Note: the PDK is modified. The flow below ran on IHP SG13G2 with a modified .lib file, in which the cells' delays, pin capacitances and power were randomly rescaled. The results are therefore not those of the original IHP SG13G2. The other PDK files (.lef, .gds, wire RC) are unchanged.

### src/rtl/branch_redirect_sched.sv
// ID-stage branch resolution sequencer: load-use bubble, registered fetch redirect handshake.
// Optional branch statistics counters are built when BRANCH_STATS_EN is defined.
module branch_redirect_sched #(
  parameter int unsigned PC_W  = 32,
  parameter int unsigned REG_W = 5
) (
  input  logic             clk,
  input  logic             rst_n,
  input  logic             stall_in,
  input  logic             id_valid,
  input  logic             id_is_branch,
  input  logic             id_uses_rt,
  input  logic [REG_W-1:0] id_rs,
  input  logic [REG_W-1:0] id_rt,
  input  logic             ex_load_valid,
  input  logic [REG_W-1:0] ex_load_rd,
  input  logic             cmp_taken,
  input  logic [PC_W-1:0]  br_target,
  input  logic             redirect_ready,
  output logic             redirect_valid,
  output logic [PC_W-1:0]  redirect_pc,
`ifdef BRANCH_STATS_EN
  input  logic             stat_clr,
  output logic [31:0]      stat_branches,
  output logic [31:0]      stat_taken,
`endif
  output logic             stall_id
);

  typedef enum logic [1:0] {StIdle, StHazard, StRedirect} state_e;

  state_e state_q;
  logic   hazard;
  logic   br_live;

  assign hazard = ex_load_valid && (ex_load_rd != '0) &&
                  ((ex_load_rd == id_rs) || (id_uses_rt && (ex_load_rd == id_rt)));
  assign br_live = id_valid && id_is_branch && !stall_in;

  // A branch behind a pending redirect waits; it re-evaluates from idle next cycle.
  always_comb begin
    stall_id = 1'b0;
    if (rst_n && br_live) begin
      unique case (state_q)
        StIdle:     stall_id = hazard;
        StRedirect: stall_id = 1'b1;
        default:    stall_id = 1'b0;
      endcase
    end
  end

  always_ff @(posedge clk or negedge rst_n) begin
    if (!rst_n) begin
      state_q        <= StIdle;
      redirect_valid <= 1'b0;
      redirect_pc    <= '0;
    end else if (!stall_in) begin
      unique case (state_q)
        StIdle: begin
          if (br_live) begin
            if (hazard) begin
              state_q <= StHazard;
            end else if (cmp_taken) begin
              redirect_pc    <= br_target;
              redirect_valid <= 1'b1;
              state_q        <= StRedirect;
            end
          end
        end
        StHazard: begin
          // Load has reached MEM and is forwarded, so the hazard is not re-checked.
          if (br_live && cmp_taken) begin
            redirect_pc    <= br_target;
            redirect_valid <= 1'b1;
            state_q        <= StRedirect;
          end else begin
            state_q <= StIdle;
          end
        end
        StRedirect: begin
          if (redirect_ready) begin
            redirect_valid <= 1'b0;
            state_q        <= StIdle;
          end
        end
        default: state_q <= StIdle;
      endcase
    end
  end

`ifdef BRANCH_STATS_EN
  logic resolve;

  assign resolve = br_live &&
                   (((state_q == StIdle) && !hazard) || (state_q == StHazard));

  always_ff @(posedge clk or negedge rst_n) begin
    if (!rst_n) begin
      stat_branches <= '0;
      stat_taken    <= '0;
    end else if (stat_clr) begin
      stat_branches <= '0;
      stat_taken    <= '0;
    end else if (resolve) begin
      stat_branches <= stat_branches + 32'd1;
      if (cmp_taken) begin
        stat_taken <= stat_taken + 32'd1;
      end
    end
  end
`endif

endmodule

### config.mk
export PLATFORM = ihp-sg13g2
export DESIGN_NAME = branch_redirect_sched
export DESIGN_NICKNAME = d
export VERILOG_FILES = /design/src/rtl/branch_redirect_sched.sv
export SDC_FILE = /design/constraint.sdc
export NUM_CORES = 1
export LEC_CHECK = 0
export ABC_AREA = 1
export BUFFER_PORTS_ARGS = -buffer_cell sg13g2_buf_4
export CAP_MARGIN = 20
export CORE_ASPECT_RATIO = 1.5
export CORE_MARGIN = 25
export CORE_UTILIZATION = 49
export DETAILED_ROUTE_END_ITERATION = 10
export LIB_FILES = /design/modified/sg13g2_stdcell_typ_1p20V_25C.lib
export PLACE_DENSITY_LB_ADDON = 0.12
export SLEW_MARGIN = 20
export SYNTH_ARGS = -nofsm -noshare
export SYNTH_HDL_FRONTEND = slang
export SYNTH_SLANG_ARGS = --single-unit
### constraint.sdc
create_clock -name clk -period 1.6 [get_ports clk]
set_clock_uncertainty 0.15 [all_clocks]
set_input_delay 0.32 -clock clk [delete_from_list [all_inputs] [get_ports clk]]
set_output_delay 0.32 -clock clk [all_outputs]
set_load 0.005 [all_outputs]
### ihp-sg13g2_excerpts/config.mk
# Some lines of ihp-sg13g2/config.mk
# A value set with ?= is a default, which the design's own settings replace.
export DONT_USE_CELLS += \
sg13g2_lgcp_1 \
sg13g2_sighold \
sg13g2_slgcp_1 \
sg13g2_dfrbp_2
export MIN_ROUTING_LAYER    ?= Metal2
export MAX_ROUTING_LAYER    ?= Metal5
### ihp-sg13g2_excerpts/tech.lef
# Some lines of ihp-sg13g2/lef/sg13g2_tech.lef
LAYER Metal2
  TYPE ROUTING ;
  DIRECTION VERTICAL ;
  PITCH 0.48 ;
  WIDTH 0.20 ;
END Metal2
LAYER Metal3
  TYPE ROUTING ;
  DIRECTION HORIZONTAL ;
  PITCH 0.42 ;
  WIDTH 0.20 ;
END Metal3
LAYER Metal4
  TYPE ROUTING ;
  DIRECTION VERTICAL ;
  PITCH 0.48 ;
  WIDTH 0.20 ;
END Metal4
LAYER Metal5
  TYPE ROUTING ;
  DIRECTION HORIZONTAL ;
  PITCH 0.42 ;
  WIDTH 0.20 ;
END Metal5
# Some lines of ihp-sg13g2/lef/sg13g2_stdcell.lef
SITE CoreSite
  CLASS CORE ;
  SIZE 0.48 BY 3.78 ;
END CoreSite
### ihp-sg13g2_excerpts/setRC.tcl
# Some lines of ihp-sg13g2/setRC.tcl
# Resistance in kohm and capacitance in pF, per um of wire. Final timing uses extracted values instead.
set_layer_rc -layer Metal2 -resistance 2.53519E-03 -capacitance 1.69121E-04
set_layer_rc -layer Metal3 -resistance 1.54329E-03 -capacitance 1.82832E-04
set_layer_rc -layer Metal4 -resistance 6.31424E-04 -capacitance 1.66454E-04
set_layer_rc -layer Metal5 -resistance 6.84051E-04 -capacitance 8.57431E-05
set_wire_rc -signal -resistance 2.07259E-03 -capacitance 1.73072E-04
set_wire_rc -clock -resistance 2.48603E-03 -capacitance 1.44812E-04
### ihp-sg13g2_excerpts/modified/cells.lib
/* Modified .lib (not the original IHP SG13G2 values) */
/* Excerpt of the modified library that the flow read. It holds, for a selection of cell families,
   the type with the most total area after synthesis of the first run. Some cells of the worst setup
   path after layout of the first run are included. Delay tables are given for some arcs of that
   path, cut to the rows and columns near its slews and loads. Further tables are examples, with
   their first few index points only. Other cells, attributes and tables are omitted. */
/* /design/modified/sg13g2_stdcell_typ_1p20V_25C.lib (modified) */
library (sg13g2_stdcell_typ_1p20V_25C) {
  delay_model : table_lookup;
  capacitive_load_unit (1,pf);
  leakage_power_unit : "1pW";
  time_unit : "1ns";
  voltage_unit : "1V";
  input_threshold_pct_fall : 50;
  input_threshold_pct_rise : 50;
  nom_voltage : 1.2;
  output_threshold_pct_fall : 50;
  output_threshold_pct_rise : 50;
  slew_lower_threshold_pct_fall : 20;
  slew_lower_threshold_pct_rise : 20;
  slew_upper_threshold_pct_fall : 80;
  slew_upper_threshold_pct_rise : 80;
  power_lut_template (POWER_7x7ds1) {
    variable_1 : input_transition_time;
    variable_2 : total_output_net_capacitance;
  }
  lu_table_template (TIMING_DELAY_7x7ds1) {
    variable_1 : input_net_transition;
    variable_2 : total_output_net_capacitance;
  }
  power_lut_template (passive_POWER_7x1ds1) {
    variable_1 : input_transition_time;
  }
  cell (sg13g2_a21oi_2) {
    area : 14.5152;
    cell_leakage_power : 327.393;
    pin (Y) {
      direction : "output";
      function : "!((A1*A2)+B1)";
      timing () {
        related_pin : "A1";
        timing_sense : negative_unate;
        timing_type : combinational;
        cell_rise (TIMING_DELAY_7x7ds1) {
          index_1 ("0.0186, 0.0966");
          index_2 ("0.001, 0.0468, 0.078");
          values ( \
            "0.0418354, 0.17495, 0.263622", \
            "0.0659519, 0.206675, 0.295798" \
          );
        }
      }
      internal_power () {
        related_pin : "B1";
        rise_power (POWER_7x7ds1) {
          index_1 ("0.0186, 0.0966");
          index_2 ("0.001, 0.0468");
          values ( \
            "0.00371094, 0.00456466", \
            "0.00369947, 0.0041954" \
          );
        }
      }
    }
    pin (A1) {
      direction : "input";
      capacitance : 0.00418539;
    }
    pin (A2) {
      direction : "input";
      capacitance : 0.0043778;
    }
    pin (B1) {
      direction : "input";
      capacitance : 0.00406088;
    }
  }
  cell (sg13g2_buf_16) {
    area : 45.36;
    cell_leakage_power : 2036.52;
    pin (X) {
      direction : "output";
      function : "A";
    }
    pin (A) {
      direction : "input";
      capacitance : 0.0127874;
    }
  }
  cell (sg13g2_buf_8) {
    area : 23.5872;
    pin (X) {
      direction : "output";
      function : "A";
      timing () {
        related_pin : "A";
        timing_sense : positive_unate;
        timing_type : combinational;
        cell_rise (TIMING_DELAY_7x7ds1) {
          index_1 ("0.0186, 0.0966");
          index_2 ("0.001, 0.1872");
          values ( \
            "0.0564291, 0.129998", \
            "0.0946153, 0.169372" \
          );
        }
      }
    }
    pin (A) {
      direction : "input";
      capacitance : 0.00642433;
    }
  }
  cell (sg13g2_dfrbpq_1) {
    area : 48.9888;
    cell_leakage_power : 719.828;
    pin (Q) {
      direction : "output";
      function : "IQ";
      timing () {
        related_pin : "CLK";
        timing_sense : non_unate;
        timing_type : rising_edge;
        cell_rise (TIMING_DELAY_7x7ds1) {
          index_1 ("0.0186, 0.0966, 0.174");
          index_2 ("0.001, 0.0234");
          values ( \
            "0.192264, 0.272514", \
            "0.238476, 0.319433", \
            "0.270049, 0.350857" \
          );
        }
      }
    }
    pin (CLK) {
      direction : "input";
      capacitance : 0.00216035;
      internal_power () {
        rise_power (passive_POWER_7x1ds1) {
          index_1 ("0.0186, 0.0966");
          values ( \
            "0.00850604, 0.00820859" \
          );
        }
      }
    }
    pin (D) {
      direction : "input";
      capacitance : 0.0011073;
    }
    pin (RESET_B) {
      direction : "input";
      capacitance : 0.00396759;
    }
    ff (IQ,IQN) {
      clear : "RESET_B'";
      clocked_on : "CLK";
      next_state : "D";
    }
  }
  cell (sg13g2_inv_1) {
    area : 5.4432;
    cell_leakage_power : 131.677;
    pin (Y) {
      direction : "output";
      function : "!(A)";
      timing () {
        related_pin : "A";
        timing_sense : negative_unate;
        timing_type : combinational;
        cell_fall (TIMING_DELAY_7x7ds1) {
          index_1 ("0.0186, 0.0966");
          index_2 ("0.001, 0.0234");
          values ( \
            "0.0236617, 0.0858564", \
            "0.0472242, 0.140241" \
          );
        }
      }
      internal_power () {
        related_pin : "A";
        rise_power (POWER_7x7ds1) {
          index_1 ("0.0186, 0.0966");
          index_2 ("0.001, 0.0234");
          values ( \
            "0.00104768, 0.00134725", \
            "0.00104736, 0.00118049" \
          );
        }
      }
    }
    pin (A) {
      direction : "input";
      capacitance : 0.00232263;
    }
  }
  cell (sg13g2_nand3_1) {
    area : 9.072;
    cell_leakage_power : 126.418;
    pin (Y) {
      direction : "output";
      function : "!(A*B*C)";
      timing () {
        related_pin : "A";
        timing_sense : negative_unate;
        timing_type : combinational;
        cell_rise (TIMING_DELAY_7x7ds1) {
          index_1 ("0.0186, 0.0966, 0.174");
          index_2 ("0.001, 0.0234, 0.039");
          values ( \
            "0.0412459, 0.143913, 0.213528", \
            "0.0793637, 0.213112, 0.284965", \
            "0.0982784, 0.268102, 0.348235" \
          );
        }
      }
    }
    pin (A) {
      direction : "input";
      capacitance : 0.00227502;
    }
    pin (B) {
      direction : "input";
      capacitance : 0.0023775;
    }
    pin (C) {
      direction : "input";
      capacitance : 0.00235354;
    }
  }
  cell (sg13g2_nor2_2) {
    area : 10.8864;
    cell_leakage_power : 215.619;
    pin (Y) {
      direction : "output";
      function : "!(A+B)";
      timing () {
        related_pin : "A";
        timing_sense : negative_unate;
        timing_type : combinational;
        cell_rise (TIMING_DELAY_7x7ds1) {
          index_1 ("0.0186, 0.0966");
          index_2 ("0.001, 0.0234");
          values ( \
            "0.036243, 0.0977068", \
            "0.0577099, 0.125946" \
          );
        }
      }
      timing () {
        related_pin : "B";
        timing_sense : negative_unate;
        timing_type : combinational;
        cell_rise (TIMING_DELAY_7x7ds1) {
          index_1 ("0.0186, 0.0966, 0.174");
          index_2 ("0.001, 0.0234");
          values ( \
            "0.028576, 0.0913718", \
            "0.0474581, 0.122583", \
            "0.0571743, 0.148684" \
          );
        }
      }
    }
    pin (A) {
      direction : "input";
      capacitance : 0.00446856;
    }
    pin (B) {
      direction : "input";
      capacitance : 0.00431533;
    }
  }
  cell (sg13g2_nor2b_2) {
    area : 12.7008;
    pin (Y) {
      direction : "output";
      function : "!(A+!B_N)";
      timing () {
        related_pin : "A";
        timing_sense : negative_unate;
        timing_type : combinational;
        cell_rise (TIMING_DELAY_7x7ds1) {
          index_1 ("0.0186, 0.0966");
          index_2 ("0.001, 0.0468");
          values ( \
            "0.0282641, 0.153565", \
            "0.0472009, 0.186064" \
          );
        }
      }
    }
    pin (A) {
      direction : "input";
      capacitance : 0.00436717;
    }
    pin (B_N) {
      direction : "input";
      capacitance : 0.00206396;
    }
  }
  cell (sg13g2_nor3_2) {
    area : 16.3296;
    pin (Y) {
      direction : "output";
      function : "!(A+B+C)";
      timing () {
        related_pin : "A";
        timing_sense : negative_unate;
        timing_type : combinational;
        cell_rise (TIMING_DELAY_7x7ds1) {
          index_1 ("0.0186, 0.0966");
          index_2 ("0.001, 0.0468, 0.078");
          values ( \
            "0.0642348, 0.252552, 0.378883", \
            "0.0872992, 0.277721, 0.404509" \
          );
        }
      }
      timing () {
        related_pin : "C";
        timing_sense : negative_unate;
        timing_type : combinational;
        cell_rise (TIMING_DELAY_7x7ds1) {
          index_1 ("0.0186, 0.0966");
          index_2 ("0.001, 0.0468, 0.078");
          values ( \
            "0.0425941, 0.233244, 0.359498", \
            "0.0639652, 0.260212, 0.387126" \
          );
        }
      }
    }
    pin (A) {
      direction : "input";
      capacitance : 0.00443496;
    }
    pin (B) {
      direction : "input";
      capacitance : 0.00442889;
    }
    pin (C) {
      direction : "input";
      capacitance : 0.00429032;
    }
  }
  cell (sg13g2_xor2_1) {
    area : 14.5152;
    cell_leakage_power : 205.147;
    pin (X) {
      direction : "output";
      function : "(A^B)";
      timing () {
        related_pin : "A";
        timing_sense : non_unate;
        timing_type : combinational;
        cell_rise (TIMING_DELAY_7x7ds1) {
          index_1 ("0.0186, 0.0966");
          index_2 ("0.001, 0.0234, 0.039");
          values ( \
            "0.0575517, 0.186854, 0.275412", \
            "0.0855928, 0.219292, 0.308138" \
          );
        }
      }
    }
    pin (A) {
      direction : "input";
      capacitance : 0.00574527;
    }
    pin (B) {
      direction : "input";
      capacitance : 0.00513561;
    }
  }
}
Results with the modified .lib:
-- Word level (Yosys, flattened, before mapping)
Index checks and enable logic that the tools add are counted.
- equal/unequal tests: 10
- mux-type cells: 19
- bitwise operators: 1
- reduce and logical (&&, ||, !) cells: 16
- operators with widths (kind ; number):
    two-way mux 32 bit ; 4
    case mux 32 bit (2 select lines) ; 1
    == test 5 bit ; 2
    two-way mux 2 bit ; 5
    inequality test 2 bit, second input constant ; 5
    logical AND 1 bit ; 7
    AND reduction 7 bit ; 1
    two-way mux 1 bit ; 6
    case mux 2 bit (3 select lines) ; 1
    AND reduction 6 bit ; 1
    nonzero test 5 bit ; 1
    AND reduction 4 bit ; 1
    inequality test 3 bit, second input constant ; 1
    case mux 1 bit (3 select lines) ; 1
    nonzero test 3 bit ; 1
    == test 2 x 1 -> 1 bit, second input constant ; 1
    == test 2 bit, second input constant ; 1
    logical NOT 2 bit ; 1
    case mux 1 bit (2 select lines) ; 1
    nonzero test 2 bit ; 1
    logical NOT 1 bit ; 1
    logical OR 1 bit ; 1
    inverter 1 bit ; 1
- flip-flop bits (word level): 35
- bits of input ports: 56
- output and inout bits: 34
- word-level logic and storage cells: 49

-- Logic depth before layout (Yosys ltp)
Gate-level depths: netlist of the first run.
- depth after elaboration: 7
- mapped depth: 15
- depth with buffers taken out: 13

-- Least setup slack after synthesis of the first run
No wires, ideal clock.
- path type: in2out
- start point: in id_rt[1]
- end point: out stall_id
- arrival: 861 ps
- required time: 1130 ps
- slack: 269 ps
- stages: 11
- path buffers: 0
- path through: inv_1 > nor2_1 > nor3_2 > inv_1 > nor3_1 > nor2_1 > nor2b_2 > inv_2 > nor2_2 > nor2_1 > nor3_1
- word-level cells in the longest chain between the ends: 6
- ends and longest elaborated chain (element ; line ; RTL):
    from (decl) ; 14 ; input logic [REG_W-1:0] id_rt,
    == test 5 bit ; 37 ; ((ex_load_rd == id_rs) || (id_uses_rt && (ex_load_rd == id_rt)));
    logical AND 1 bit ; 37 ;
    logical OR 1 bit ; 37 ;
    logical AND 1 bit ; 36 ; assign hazard = ex_load_valid && (ex_load_rd != '0) &&
    case mux 1 bit (2 select lines) ; 44 ; unique case (state_q)
    two-way mux 1 bit ; 43 ; if (rst_n && br_live) begin
    to (decl) ; 27 ; output logic stall_id
No other way between the ends.

-- Worst setup path after layout of the first run
- start point: in ex_load_rd[0]
- end point: out stall_id
- word-level cells in the longest chain between the ends: 6
- elaborated cells between the ends (all ways): 9
- those cells by class: eq/ne (2); mux (2); reduce/logical (5)
- ends and longest elaborated chain (element ; line ; RTL):
    from (decl) ; 16 ; input logic [REG_W-1:0] ex_load_rd,
    == test 5 bit ; 37 ;
    logical AND 1 bit ; 37 ;
    logical OR 1 bit ; 37 ;
    logical AND 1 bit * ; 36 ;
    case mux 1 bit (2 select lines) * ; 44 ;
    two-way mux 1 bit * ; 43 ;
Every way passes the cells marked *; elsewhere a longest branch is shown, timed or not.

-- Cells and area after synthesis of the first run, for the excerpt's cell types
- cells by type (cell ; number ; area (um^2)):
    dfrbpq_1 ; 35 ; 1714.6
    a21oi_2 ; 32 ; 464.5
    inv_1 ; 51 ; 277.6
    buf_16 ; 6 ; 272.2
    nor2_2 ; 21 ; 228.6
    xor2_1 ; 6 ; 87.1
    nor3_2 ; 2 ; 32.7
    nor2b_2 ; 1 ; 12.7
    nand3_1 ; 1 ; 9.1
    other types (8) ; 53 ; 424.6
    all cells ; 208 ; 3523.6

-- Worst setup path after layout of the first run, arc by arc
Loads are pin plus wire capacitance. Wire resistance can move a delay away from a plain table lookup.
- path type: in2out
- input arrival: 0.3200 ns
- arc by arc (cell ; arc ; transitions ; input wire delay (ns) ; slew at the input (ns) ; fanout ; output load (pF) ; arc delay (ns) ; output arrival (ns)):
    buf_4 ; A -> X ; rise -> rise ; 0.0001 ; 0.0001 ; 3 ; 0.0154 ; 0.0734 ; 0.3934
    inv_2 ; A -> Y ; rise -> fall ; 0.0002 ; 0.0316 ; 2 ; 0.0085 ; 0.0354 ; 0.4290
    nor2_2 ; A -> Y ; fall -> rise ; 0.0000 ; 0.0245 ; 1 ; 0.0030 ; 0.0433 ; 0.4724
    nor2_1 ; B -> Y ; rise -> fall ; 0.0000 ; 0.0293 ; 1 ; 0.0058 ; 0.0337 ; 0.5061
    nor3_2 ; A -> Y ; fall -> rise ; 0.0000 ; 0.0288 ; 1 ; 0.0049 ; 0.0832 ; 0.5893
    inv_1 ; A -> Y ; rise -> fall ; 0.0000 ; 0.0647 ; 1 ; 0.0027 ; 0.0438 ; 0.6332
    nor2b_1 ; A -> Y ; fall -> rise ; 0.0000 ; 0.0281 ; 1 ; 0.0037 ; 0.0500 ; 0.6832
    nor2_1 ; A -> Y ; rise -> fall ; 0.0000 ; 0.0457 ; 1 ; 0.0047 ; 0.0406 ; 0.7238
    nor2b_2 ; A -> Y ; fall -> rise ; 0.0000 ; 0.0291 ; 2 ; 0.0114 ; 0.0596 ; 0.7835
    inv_2 ; A -> Y ; rise -> fall ; 0.0002 ; 0.0586 ; 2 ; 0.0092 ; 0.0456 ; 0.8293
    nor2_2 ; B -> Y ; fall -> rise ; 0.0001 ; 0.0310 ; 2 ; 0.0097 ; 0.0567 ; 0.8861
    nor2_1 ; B -> Y ; rise -> fall ; 0.0001 ; 0.0548 ; 1 ; 0.0060 ; 0.0424 ; 0.9285
    nor3_2 ; C -> Y ; fall -> rise ; 0.0000 ; 0.0386 ; 1 ; 0.0083 ; 0.0786 ; 1.0072
    buf_8 ; A -> X ; rise -> rise ; 0.0001 ; 0.0817 ; 1 ; 0.0088 ; 0.0904 ; 1.0977
- arrival: 1.0978 ns
- required time: 1.1300 ns
- slack: 0.0322 ns

Results with the modified .lib:
==> results of run 1 <==
area by class of cell:
type | count | area, µm² | area share
clock buffer | 9 | 131 | 0.0267
clock inverter | 5 | 27.2 | 0.00555
inverter | 53 | 292 | 0.0596
multi-input combinational | 113 | 1240 | 0.254
sequential | 35 | 1710 | 0.350
timing repair buffer | 114 | 1490 | 0.305
metrics by stage:
| step | power (mW) | hold slack [ps] |
|---|---|---|
| floorplan | 1.82 | 168 |
| global placement | 2.46 | 175 |
| detailed placement | 2.49 | 174 |
| CTS | 2.88 | 123 |
| global route | 3.02 | 108 |
| finish | 2.83 | 132 |
repair_timing:
item	4_1_cts	5_1_grt
hold buffers	0	0
resized for setup	0	2
setup buffers	0	0
setup endpoints to repair	0	1
layer usage:
layer   wire, µm  vias up
Metal3      3150        8
Metal4        51        0
Metal2      4390      648
Metal5         0        -
Metal1         -      891
flip-flops by register name, summed over array words and instances (netlist names):
| register | cells |
|---|---|
| redirect_pc | 32 |
| state_q | 2 |
| redirect_valid | 1 |
cell usage after synthesis, drive strengths merged:
library cell | n | area (µm²)
a21oi | 37 | 510
buf | 7 | 281
dfrbpq | 35 | 1710
inv | 53 | 292
nand2 | 1 | 7.26
nand3 | 1 | 9.07
nor2 | 50 | 439
nor2b | 9 | 85.3
nor3 | 8 | 87.1
nor4 | 1 | 10.9
xor2 | 6 | 87.1
final timing paths:
kind | from | end | slack [ps] | cells after the start
min in group asynchronous | rst_n | redirect_pc[28] | 200 | 1
worst max-delay path | ex_load_rd[0] | stall_id | 30 | 14
worst min register to register | redirect_pc[27] | redirect_pc[27] | 190 | 2
worst max register to register | state_q[1] | redirect_pc[4] | 330 | 7
max in group asynchronous | rst_n | redirect_pc[16] | 680 | 3
worst min-delay path | br_target[28] | redirect_pc[28] | 130 | 3
power groups by stage:
stage	Combinational, mW	Clock (mW)	Sequential [mW]
floorplan	0.336	0	1.48
global placement	0.964	0	1.49
detailed placement	0.993	0	1.50
CTS	0.991	0.393	1.49
global route	1.07	0.430	1.52
finish	0.958	0.381	1.49
logic make-up (layout without fill, tap and decap cells):
| family | after synthesis | in the layout | share of synthesized area |
|---|---|---|---|
| DFF | 35 | 35 | 0.487 |
| and+or+nand+nor | 70 | 70 | 0.181 |
| xor gates and xnor gates | 6 | 6 | 0.0247 |
| buffers and inverters | 60 | 181 | 0.163 |
| AOI/OAI and AO/OA | 37 | 37 | 0.145 |
worst min-delay path, cell delays in order:
cell	delay (ps)
buf_4	60
inv_1	40
a21oi_2	40
==> qor.txt, run 1 <==
ANT nets after route: 0
Status: complete, no violations
Unique masters post-synth: 17
IO Pins: 90
Syn_area_per_cell: 16.9 µm²
CP Capture Type: primary output
# rows: 27
Max incr delay on CP: 90 ps
Initial DRC Count: 41
Slew Viols, Final: 0
First-pass GRT wire length: 11,300 µm
Final #Nets: 382
Fin Setup TNS: 0 ps
Slew at the pin with the worst max-slew slack: 186 ps
Total grt overflow: 0
Worst EP required: 1130 ps
VDD IR-drop max: 8050 µV
Crit start category: input port
Post-route setup slack: 32.2 ps
Critical-path top delay cell: buf_8
CTS clk-pin slew, worst paths: 40 ps
CTS root buf: buf_4
Highest clock rate: 0.638 GHz
# diodes: 0
Starting Density: 0.503
DRC viols: 0
Cell Area, Placed: 0.00473 mm²
Mapped Area: 0.00352 mm²
Synth Instances: 208
Global placer's final weighted congestion: 0.576
Worst hold path type: in2reg
I/O Buffers: 89
Die footprint: 0.0183 mm²
Net switching power: 0.660 mW
Post-synthesis register bit count: 35
Maxcap violations: 0
Die W: 119 µm
Slew margin rel.: 0.926
Clock Power Share: 0.135
Metal2 Track Usage GR: 0.159
Well Taps: 0
Total track usage: 0.0590
Cell-internal power: 2.17 mW
Crit-path leading delay family: simple AND/OR/NAND/NOR gates
Htree depth: 3
Fraction of layout cells with a size suffix above 1: 0.495
Arrival time worst endpoint: 1100 ps
Commonest non-fill, non-tap cells in the layout: buf_4, inv_1, dfrbpq_1, a21oi_2, nor2_1
Vias per inst: 4.70
Cts bufs inserted: 9
CP Max Fanout: 3
Sw Ratio: 0.234
Design area: 0.00490 mm²
Via count: 1,547
Vias in the first global route: 1,610
Metal3 Usage GRT: 0.0853
Final Hold Vio Count: 0
Final non-filler cell total: 329
Place WS: 7.81 ps
Fill cell count: 367
Initial antenna violation count: 0
GR peak layer: Metal2
Sequential share of power: 0.526
Commonest non-fill, non-tap cell in the layout: buf_4
Power density cells: 577 mW/mm²
Synth warn: 1
Drt wl/cell: 23.1 µm
Pre-Repair DR Iteration Count: 4
Critical path class: in2out
Sequential area share after synthesis: 0.487
Clk sinks: 35
Final core occ: 0.700
RSZ-0062 raised after global routing: yes
Die height: 154 µm
Minimum clock period: 1570 ps
Placed insts: 315
Leak: 225 nW
Clock Tree Buf Depth: 2
Final worst-path cycle share: 0.980
CTS tree: done
Max-fanout violation count: 0
Combinational share of power: 0.339
Worst path buffer plus inverter count: 5
Worst skew pair latency: 210 ps
P&R area growth vs syn: 39.1%
HPWL after DPL: 6640 µm
WL final: 7590 µm
Core area: 0.00701 mm²
Crit path cell chain: buf_4 -> inv_2 -> nor2_2 -> nor2_1 -> nor3_2 -> inv_1 -> nor2b_1 -> nor2_1 -> nor2b_2 -> inv_2 -> nor2_2 -> nor2_1 -> nor3_2 -> buf_8
Setup violators final: 0
Crit path top cell by count: nor2_1
Largest net degree at the start of global routing: 9
Syn nets: 264
Metal4 usage: 0.000254
Power figures use the tool's default switching activity.
==> run 2, diff against run 1 <==
--- a/config.mk
+++ b/config.mk
@@ -5,12 +5,11 @@
 export SDC_FILE = /design/constraint.sdc
 export NUM_CORES = 1
 export LEC_CHECK = 0
-export ABC_AREA = 1
 export BUFFER_PORTS_ARGS = -buffer_cell sg13g2_buf_4
 export CAP_MARGIN = 20
 export CORE_ASPECT_RATIO = 1.5
 export CORE_MARGIN = 25
-export CORE_UTILIZATION = 49
+export CORE_UTILIZATION = 46
 export DETAILED_ROUTE_END_ITERATION = 10
 export LIB_FILES = /design/modified/sg13g2_stdcell_typ_1p20V_25C.lib
 export PLACE_DENSITY_LB_ADDON = 0.12
==> constraint.sdc (replaced) <==
create_clock -name clk -period 1.6 [get_ports clk]
set_clock_uncertainty 0.15 [all_clocks]
set_input_delay 0.32 -clock clk [delete_from_list [all_inputs] [get_ports clk]]
set_output_delay 0.32 -clock clk [all_outputs]
set_load 0.02 [all_outputs]
Results with the modified .lib:
==> run 2 against run 1 <==
Effect of this change: the flow now finishes with violations (setup timing); via count is 21% lower; routed wire length is 2.2% lower; die area is 9.3% lower; final area is 6.6% lower; final cell count is 29% lower; synthesized cell count is 49% lower; critical path depth is 7 lower; critical path type unchanged; largest cell class is now buffers; highest routed layer unchanged.
==> qor.txt, run 2 <==
Final #Nets: 288
Top post-synthesis cells by area: dfrbpq_1, mux2_1, buf_16
Die footprint: 0.0166 mm²
Slew margin rel.: 0.920
ANT nets after route: 0
Via count: 1,218
Failing checks: setup timing
Biggest register: redirect_pc
Setup crit end: stall_id
Post-route setup slack: -179 ps
Initial DRC Count: 65
Placed insts: 215
# diodes: 0
Commonest non-fill, non-tap cell in the layout: buf_4
Htree depth: 3
Setup violators final: 34
Crit path top cell by count: o21ai_1
Power density cells: 502 mW/mm²
CTS clk-pin slew, worst paths: 40 ps
Die W: 114 µm
Place WS: -285 ps
RSZ-0062 raised after global routing: yes
Final non-filler cell total: 235
CTS Hold Bufs: 0
Sequential area share after synthesis: 0.607
Vias per inst: 5.18
Area share of the largest cell type after synthesis: 0.607
Crit start category: input port
CTS root buf: buf_4
Worst hold slack: 186 ps
WL final: 7430 µm
Core area: 0.00575 mm²
Crit path cell chain: buf_16 -> or4_1 -> o21ai_1 -> buf_1 -> o21ai_1 -> and3_1 -> buf_4
Final worst-path cycle share: 1.11
WP depth: 7
Synth area leader: dfrbpq_1
Well Taps: 0
Critical-path top delay cell: or4_1
Synth warn: 1
Worst skew pair latency: 200 ps
Top Registers: redirect_pc (32), state_q (2), redirect_valid (1)
Commonest non-fill, non-tap cells in the layout: buf_4, dfrbpq_1, mux2_1, buf_1, inv_1
Syn_area_per_cell: 26.4 µm²
CP Max Fanout: 2
Drt wl/cell: 31.6 µm
Die height: 146 µm
Worst hold path type: in2reg
Starting Density: 0.491
Mapped Area: 0.00282 mm²
Max FFs per register: 32
Vias in the first global route: 1,320
Commonest cells in the synthesized netlist: dfrbpq_1, mux2_1, xor2_1
Leak: 178 nW
First-pass GRT wire length: 10,700 µm
CP Capture Type: primary output
# rows: 24
Worst reg2reg endpoint: redirect_pc[14]
Worst path buffer plus inverter count: 3
Cts bufs inserted: 9
CTS tree: done
Hold Path Stages: 2
Reg-to-reg startpoint: state_q[0]
R2r setup slk: 230 ps
I/O Buffers: 89
HPWL after DPL: 6250 µm
Power Total: 2.30 mW
Max incr delay on CP: 300 ps
Largest net degree at the start of global routing: 9
Final Hold Vio Count: 0
Most common cell in the netlist: dfrbpq_1
Post-synthesis register bit count: 35
Critical path class: in2out
Maxcap violations: 0
Initial antenna violation count: 0
Unique masters post-synth: 19
Total track usage: 0.0640
Ys flop type: dfrbpq_1
Crit-path leading delay family: simple AND/OR/NAND/NOR gates
Syn nets: 163
P&R area growth vs syn: 62.1%
Synth Instances: 107
IO Pins: 90
VDD IR-drop max: 2470 µV
Clock Tree Buf Depth: 2
Fraction of layout cells with a size suffix above 1: 0.481
Pre-Repair DR Iteration Count: 4
Arrival time worst endpoint: 1310 ps
Highest clock rate: 0.562 GHz
Status: finished with violations
Minimum clock period: 1780 ps
Total grt overflow: 0
Worst Setup SP: ex_load_rd[4]
Global placer's final weighted congestion: 0.554
Slew Viols, Final: 0
Slew at the pin with the worst max-slew slack: 200 ps
Max-fanout violation count: 0
R2R depth: 6
Worst EP required: 1130 ps
DRC viols: 0
Clk sinks: 35
[run 2: power by group]
part | internal (mW) | switching [mW]
Sequential | 1.14 | 0.0765
Combinational | 0.423 | 0.278
Clock | 0.208 | 0.167
Total | 1.77 | 0.522
[run 2: what timing repair did]
| item | 4_1_cts | 5_1_grt |
|---|---|---|
| setup endpoints to repair | 31 | 35 |
| pin swaps | 4 | 2 |
| gates resized for setup | 20 | 3 |
| setup buffers | 4 | 2 |
[run 2: metrics by stage]
stage                     setup TNS, ps  utilization  cell area, µm²
after global placement            -5600        0.721            4150
after CTS                         -1880        0.787            4520
final                             -2210        0.796            4580
after detailed placement          -8150        0.721            4150
after floorplan                   -1470            -            2820
after global routing              -4680        0.796            4580
[run 2: cell type report]
type | count | area [µm²]
Sequential cell | 35 | 1710
Inverter | 6 | 32.7
Clock inverter | 5 | 27.2
Timing Repair Buffer | 118 | 1730
Fill cell | 198 | 1170
Clock buffer | 9 | 131
Multi-Input combinational cell | 62 | 942
[run 2: metal layers]
layer / wire length [µm] / track usage
Metal5: 0 / 0
Metal4: 28 / 0
Metal3: 3270 / 0.0962
Metal2: 4120 / 0.166
[run 2: how the worst min path moves through the flow]
stage / to / from / slack [ps]
after global routing: redirect_pc[29] / br_target[29] / 170
final: state_q[0] / stall_in / 190
after CTS: state_q[0] / stall_in / 170
after floorplan: state_q[0] / state_q[0] / 200
after detailed placement: redirect_valid / redirect_valid / 200
after global placement: redirect_valid / redirect_valid / 190
[run 2: kinds of logic after synthesis]
group,share of synthesized area
buffers and inverters,0.0649
and+or+nand+nor,0.0431
muxes,0.206
AOI/OAI and AO/OA,0.0276
DFF,0.607
xor gates and xnor gates,0.0514
[run 2: worst register-to-register path, delay by kind of cell, from the launching register on]
family          cells  stage delay [ps]
mux                 1              190
compound gates      1              170
buf+inv             3              360
flops               1              250
simple gates        1              100
==> run 3, diff against run 2 <==
--- a/config.mk
+++ b/config.mk
@@ -5,11 +5,14 @@
 export SDC_FILE = /design/constraint.sdc
 export NUM_CORES = 1
 export LEC_CHECK = 0
+export ABC_AREA = 1
 export BUFFER_PORTS_ARGS = -buffer_cell sg13g2_buf_4
 export CAP_MARGIN = 20
+export CELL_PAD_IN_SITES_DETAIL_PLACEMENT = 1
+export CELL_PAD_IN_SITES_GLOBAL_PLACEMENT = 1
 export CORE_ASPECT_RATIO = 1.5
 export CORE_MARGIN = 25
-export CORE_UTILIZATION = 46
+export CORE_UTILIZATION = 34
 export DETAILED_ROUTE_END_ITERATION = 10
 export LIB_FILES = /design/modified/sg13g2_stdcell_typ_1p20V_25C.lib
 export PLACE_DENSITY_LB_ADDON = 0.12
==> constraint.sdc (replaced) <==
create_clock -name clk -period 1.5 [get_ports clk]
set_clock_uncertainty 0.15 [all_clocks]
set_input_delay 0.3 -clock clk [delete_from_list [all_inputs] [get_ports clk]]
set_output_delay 0.3 -clock clk [all_outputs]
set_load 0.02 [all_outputs]
Results with the modified .lib:
==> run 3 against run 2 <==
Effect of this change: the run still ends with setup timing unresolved; die area is 40% higher; combinational power is 84% higher; register-to-register slack worse by 20 ps; routed wire length is 9.7% higher; via count is 28% higher; sequential cell count stayed put; clock power is 7.5% higher; first-iteration DRC count is 3.1% higher; utilization is 28 points lower; largest power group unchanged; critical path depth is 5 higher.
==> qor.txt, run 3 (same netlist as run 1, synthesis figures left out) <==
CTS clk-pin slew, worst paths: 40 ps
Critical path class: in2out
R2R depth: 10
Drt wl/cell: 24.3 µm
Minimum clock period: 1510 ps
Worst path buffer plus inverter count: 4
WL final: 8150 µm
Fill cell count: 690
Well Taps: 0
Metal3 WL: 3360 µm
CTS root buf: buf_4
Highest clock rate: 0.662 GHz
Crit path cell chain: buf_4 -> xor2_1 -> nor3_2 -> inv_1 -> nor2b_1 -> nor2_2 -> nor2b_2 -> inv_2 -> nor2_2 -> nor2_2 -> nor3_2 -> buf_8
Worst reg2reg endpoint: redirect_pc[24]
Power density cells: 642 mW/mm²
CTS Hold Bufs: 0
CP Max Fanout: 4
Die footprint: 0.0233 mm²
# rows: 32
WHS Endpoint: redirect_pc[10]
HPWL after DPL: 7030 µm
Vias per inst: 4.64
Final core occ: 0.511
Maxcap violations: 0
Slew at the pin with the worst max-slew slack: 194 ps
Max incr delay on CP: 100 ps
P&R area growth vs syn: 45.0%
Top Registers: redirect_pc (32), state_q (2), redirect_valid (1)
Post-route setup slack: -9.93 ps
Die W: 133 µm
Commonest non-fill, non-tap cell in the layout: buf_4
Biggest register: redirect_pc
# diodes: 0
DRC viols: 0
Hold Path Stages: 3
Leak: 422 nW
Initial DRC Count: 67
Arrival time worst endpoint: 1060 ps
Failing checks: setup timing
IO Pins: 90
Initial antenna violation count: 0
R2r setup slk: 210 ps
Slew margin rel.: 0.923
Vias in the first global route: 1,853
Die height: 175 µm
Critical-path top delay cell: xor2_1
Clk sinks: 35
Status: finished with violations
Via count: 1,559
VDD IR-drop max: 3910 µV
Fraction of layout cells with a size suffix above 1: 0.536
ANT nets after route: 0
Crit path top cell by count: nor2_2
Max FFs per register: 32
Starting Density: 0.353
I/O Buffers: 89
Cts bufs inserted: 9
Final worst-path cycle share: 1.01
Worst EP required: 1050 ps
Total track usage: 0.0504
Max-fanout violation count: 0
Hold_sp: br_target[10]
Final #Nets: 389
Core area: 0.00999 mm²
Pre-Repair DR Iteration Count: 4
Place WS: -77.3 ps
Total grt overflow: 0
RSZ-0062 raised after global routing: yes
Largest net degree at the start of global routing: 9
First-pass GRT wire length: 12,600 µm
Worst hold path type: in2reg
Crit start category: input port
Commonest non-fill, non-tap cells in the layout: buf_4, inv_1, dfrbpq_1, a21oi_2, nor2_2
CP Capture Type: primary output
Worst skew pair latency: 210 ps
Crit-path leading delay family: simple AND/OR/NAND/NOR gates
Routed length on Metal4: 0 µm
CTS tree: done
Power Total: 3.28 mW
Reg-to-reg startpoint: state_q[0]
Worst hold slack: 109 ps
Global placer's final weighted congestion: 0.533
Clock Tree Buf Depth: 2
Cell Area, Placed: 0.00475 mm²
Setup violators final: 1
Final Hold Vio Count: 0
Design area: 0.00511 mm²
Htree depth: 3
Slew Viols, Final: 0
WL Metal2: 4790 µm
run 3: routing by layer:
layer   share of wire  track usage  up-vias
Metal3           0.41       0.0792        0
Metal1              -            -      909
Metal4              0            0        0
Metal5              0            0        -
Metal2           0.59        0.127      650
run 3: where the power goes:
| part | switching (mW) | total [mW] | internal [mW] |
|---|---|---|---|
| Clock | 0.181 | 0.403 | 0.221 |
| Sequential | 0.155 | 1.59 | 1.43 |
| Combinational | 0.608 | 1.29 | 0.679 |
| Total | 0.945 | 3.28 | 2.33 |
run 3: worst max-delay path by stage:
stage	start	to	slack, ps	cells past startpoint
finish	ex_load_rd[4]	stall_id	-10	12
global route	id_rs[3]	stall_id	-110	12
CTS	ex_load_rd[2]	stall_id	-10	13
detailed placement	ex_load_rd[3]	redirect_valid	-80	12
global placement	ex_load_rd[3]	redirect_valid	-70	12
floorplan	id_rt[1]	stall_id	80	11
run 3: what timing repair did:
action | in CTS | in global routing
pin swaps | 4 | 11
endpoints found under the setup margin | 1 | 3
resized for setup | 5 | 21
setup buffers | 3 | 2
run 3: layout make-up:
type                       instances  area [µm²]  share of cell area
timing repair buffer             121        1650               0.324
clock inverter                     5        27.2             0.00533
clock buffer                       9         131              0.0256
multi-input combinational        113        1280               0.250
sequential                        35        1710               0.336
inverter                          53         303              0.0593
run 3: metrics by stage:
| step | instances | setup TNS, ps |
|---|---|---|
| floorplan | 208 | 0 |
| global placement | 317 | -1440 |
| detailed placement | 317 | -1550 |
| CTS | 334 | -12.6 |
| global route | 336 | -712 |
| finish | 336 | -9.93 |
run 3: worst min-delay path, cell delays in order:
cell     delay [ps]
buf_4            60
inv_1            40
a21oi_2          40
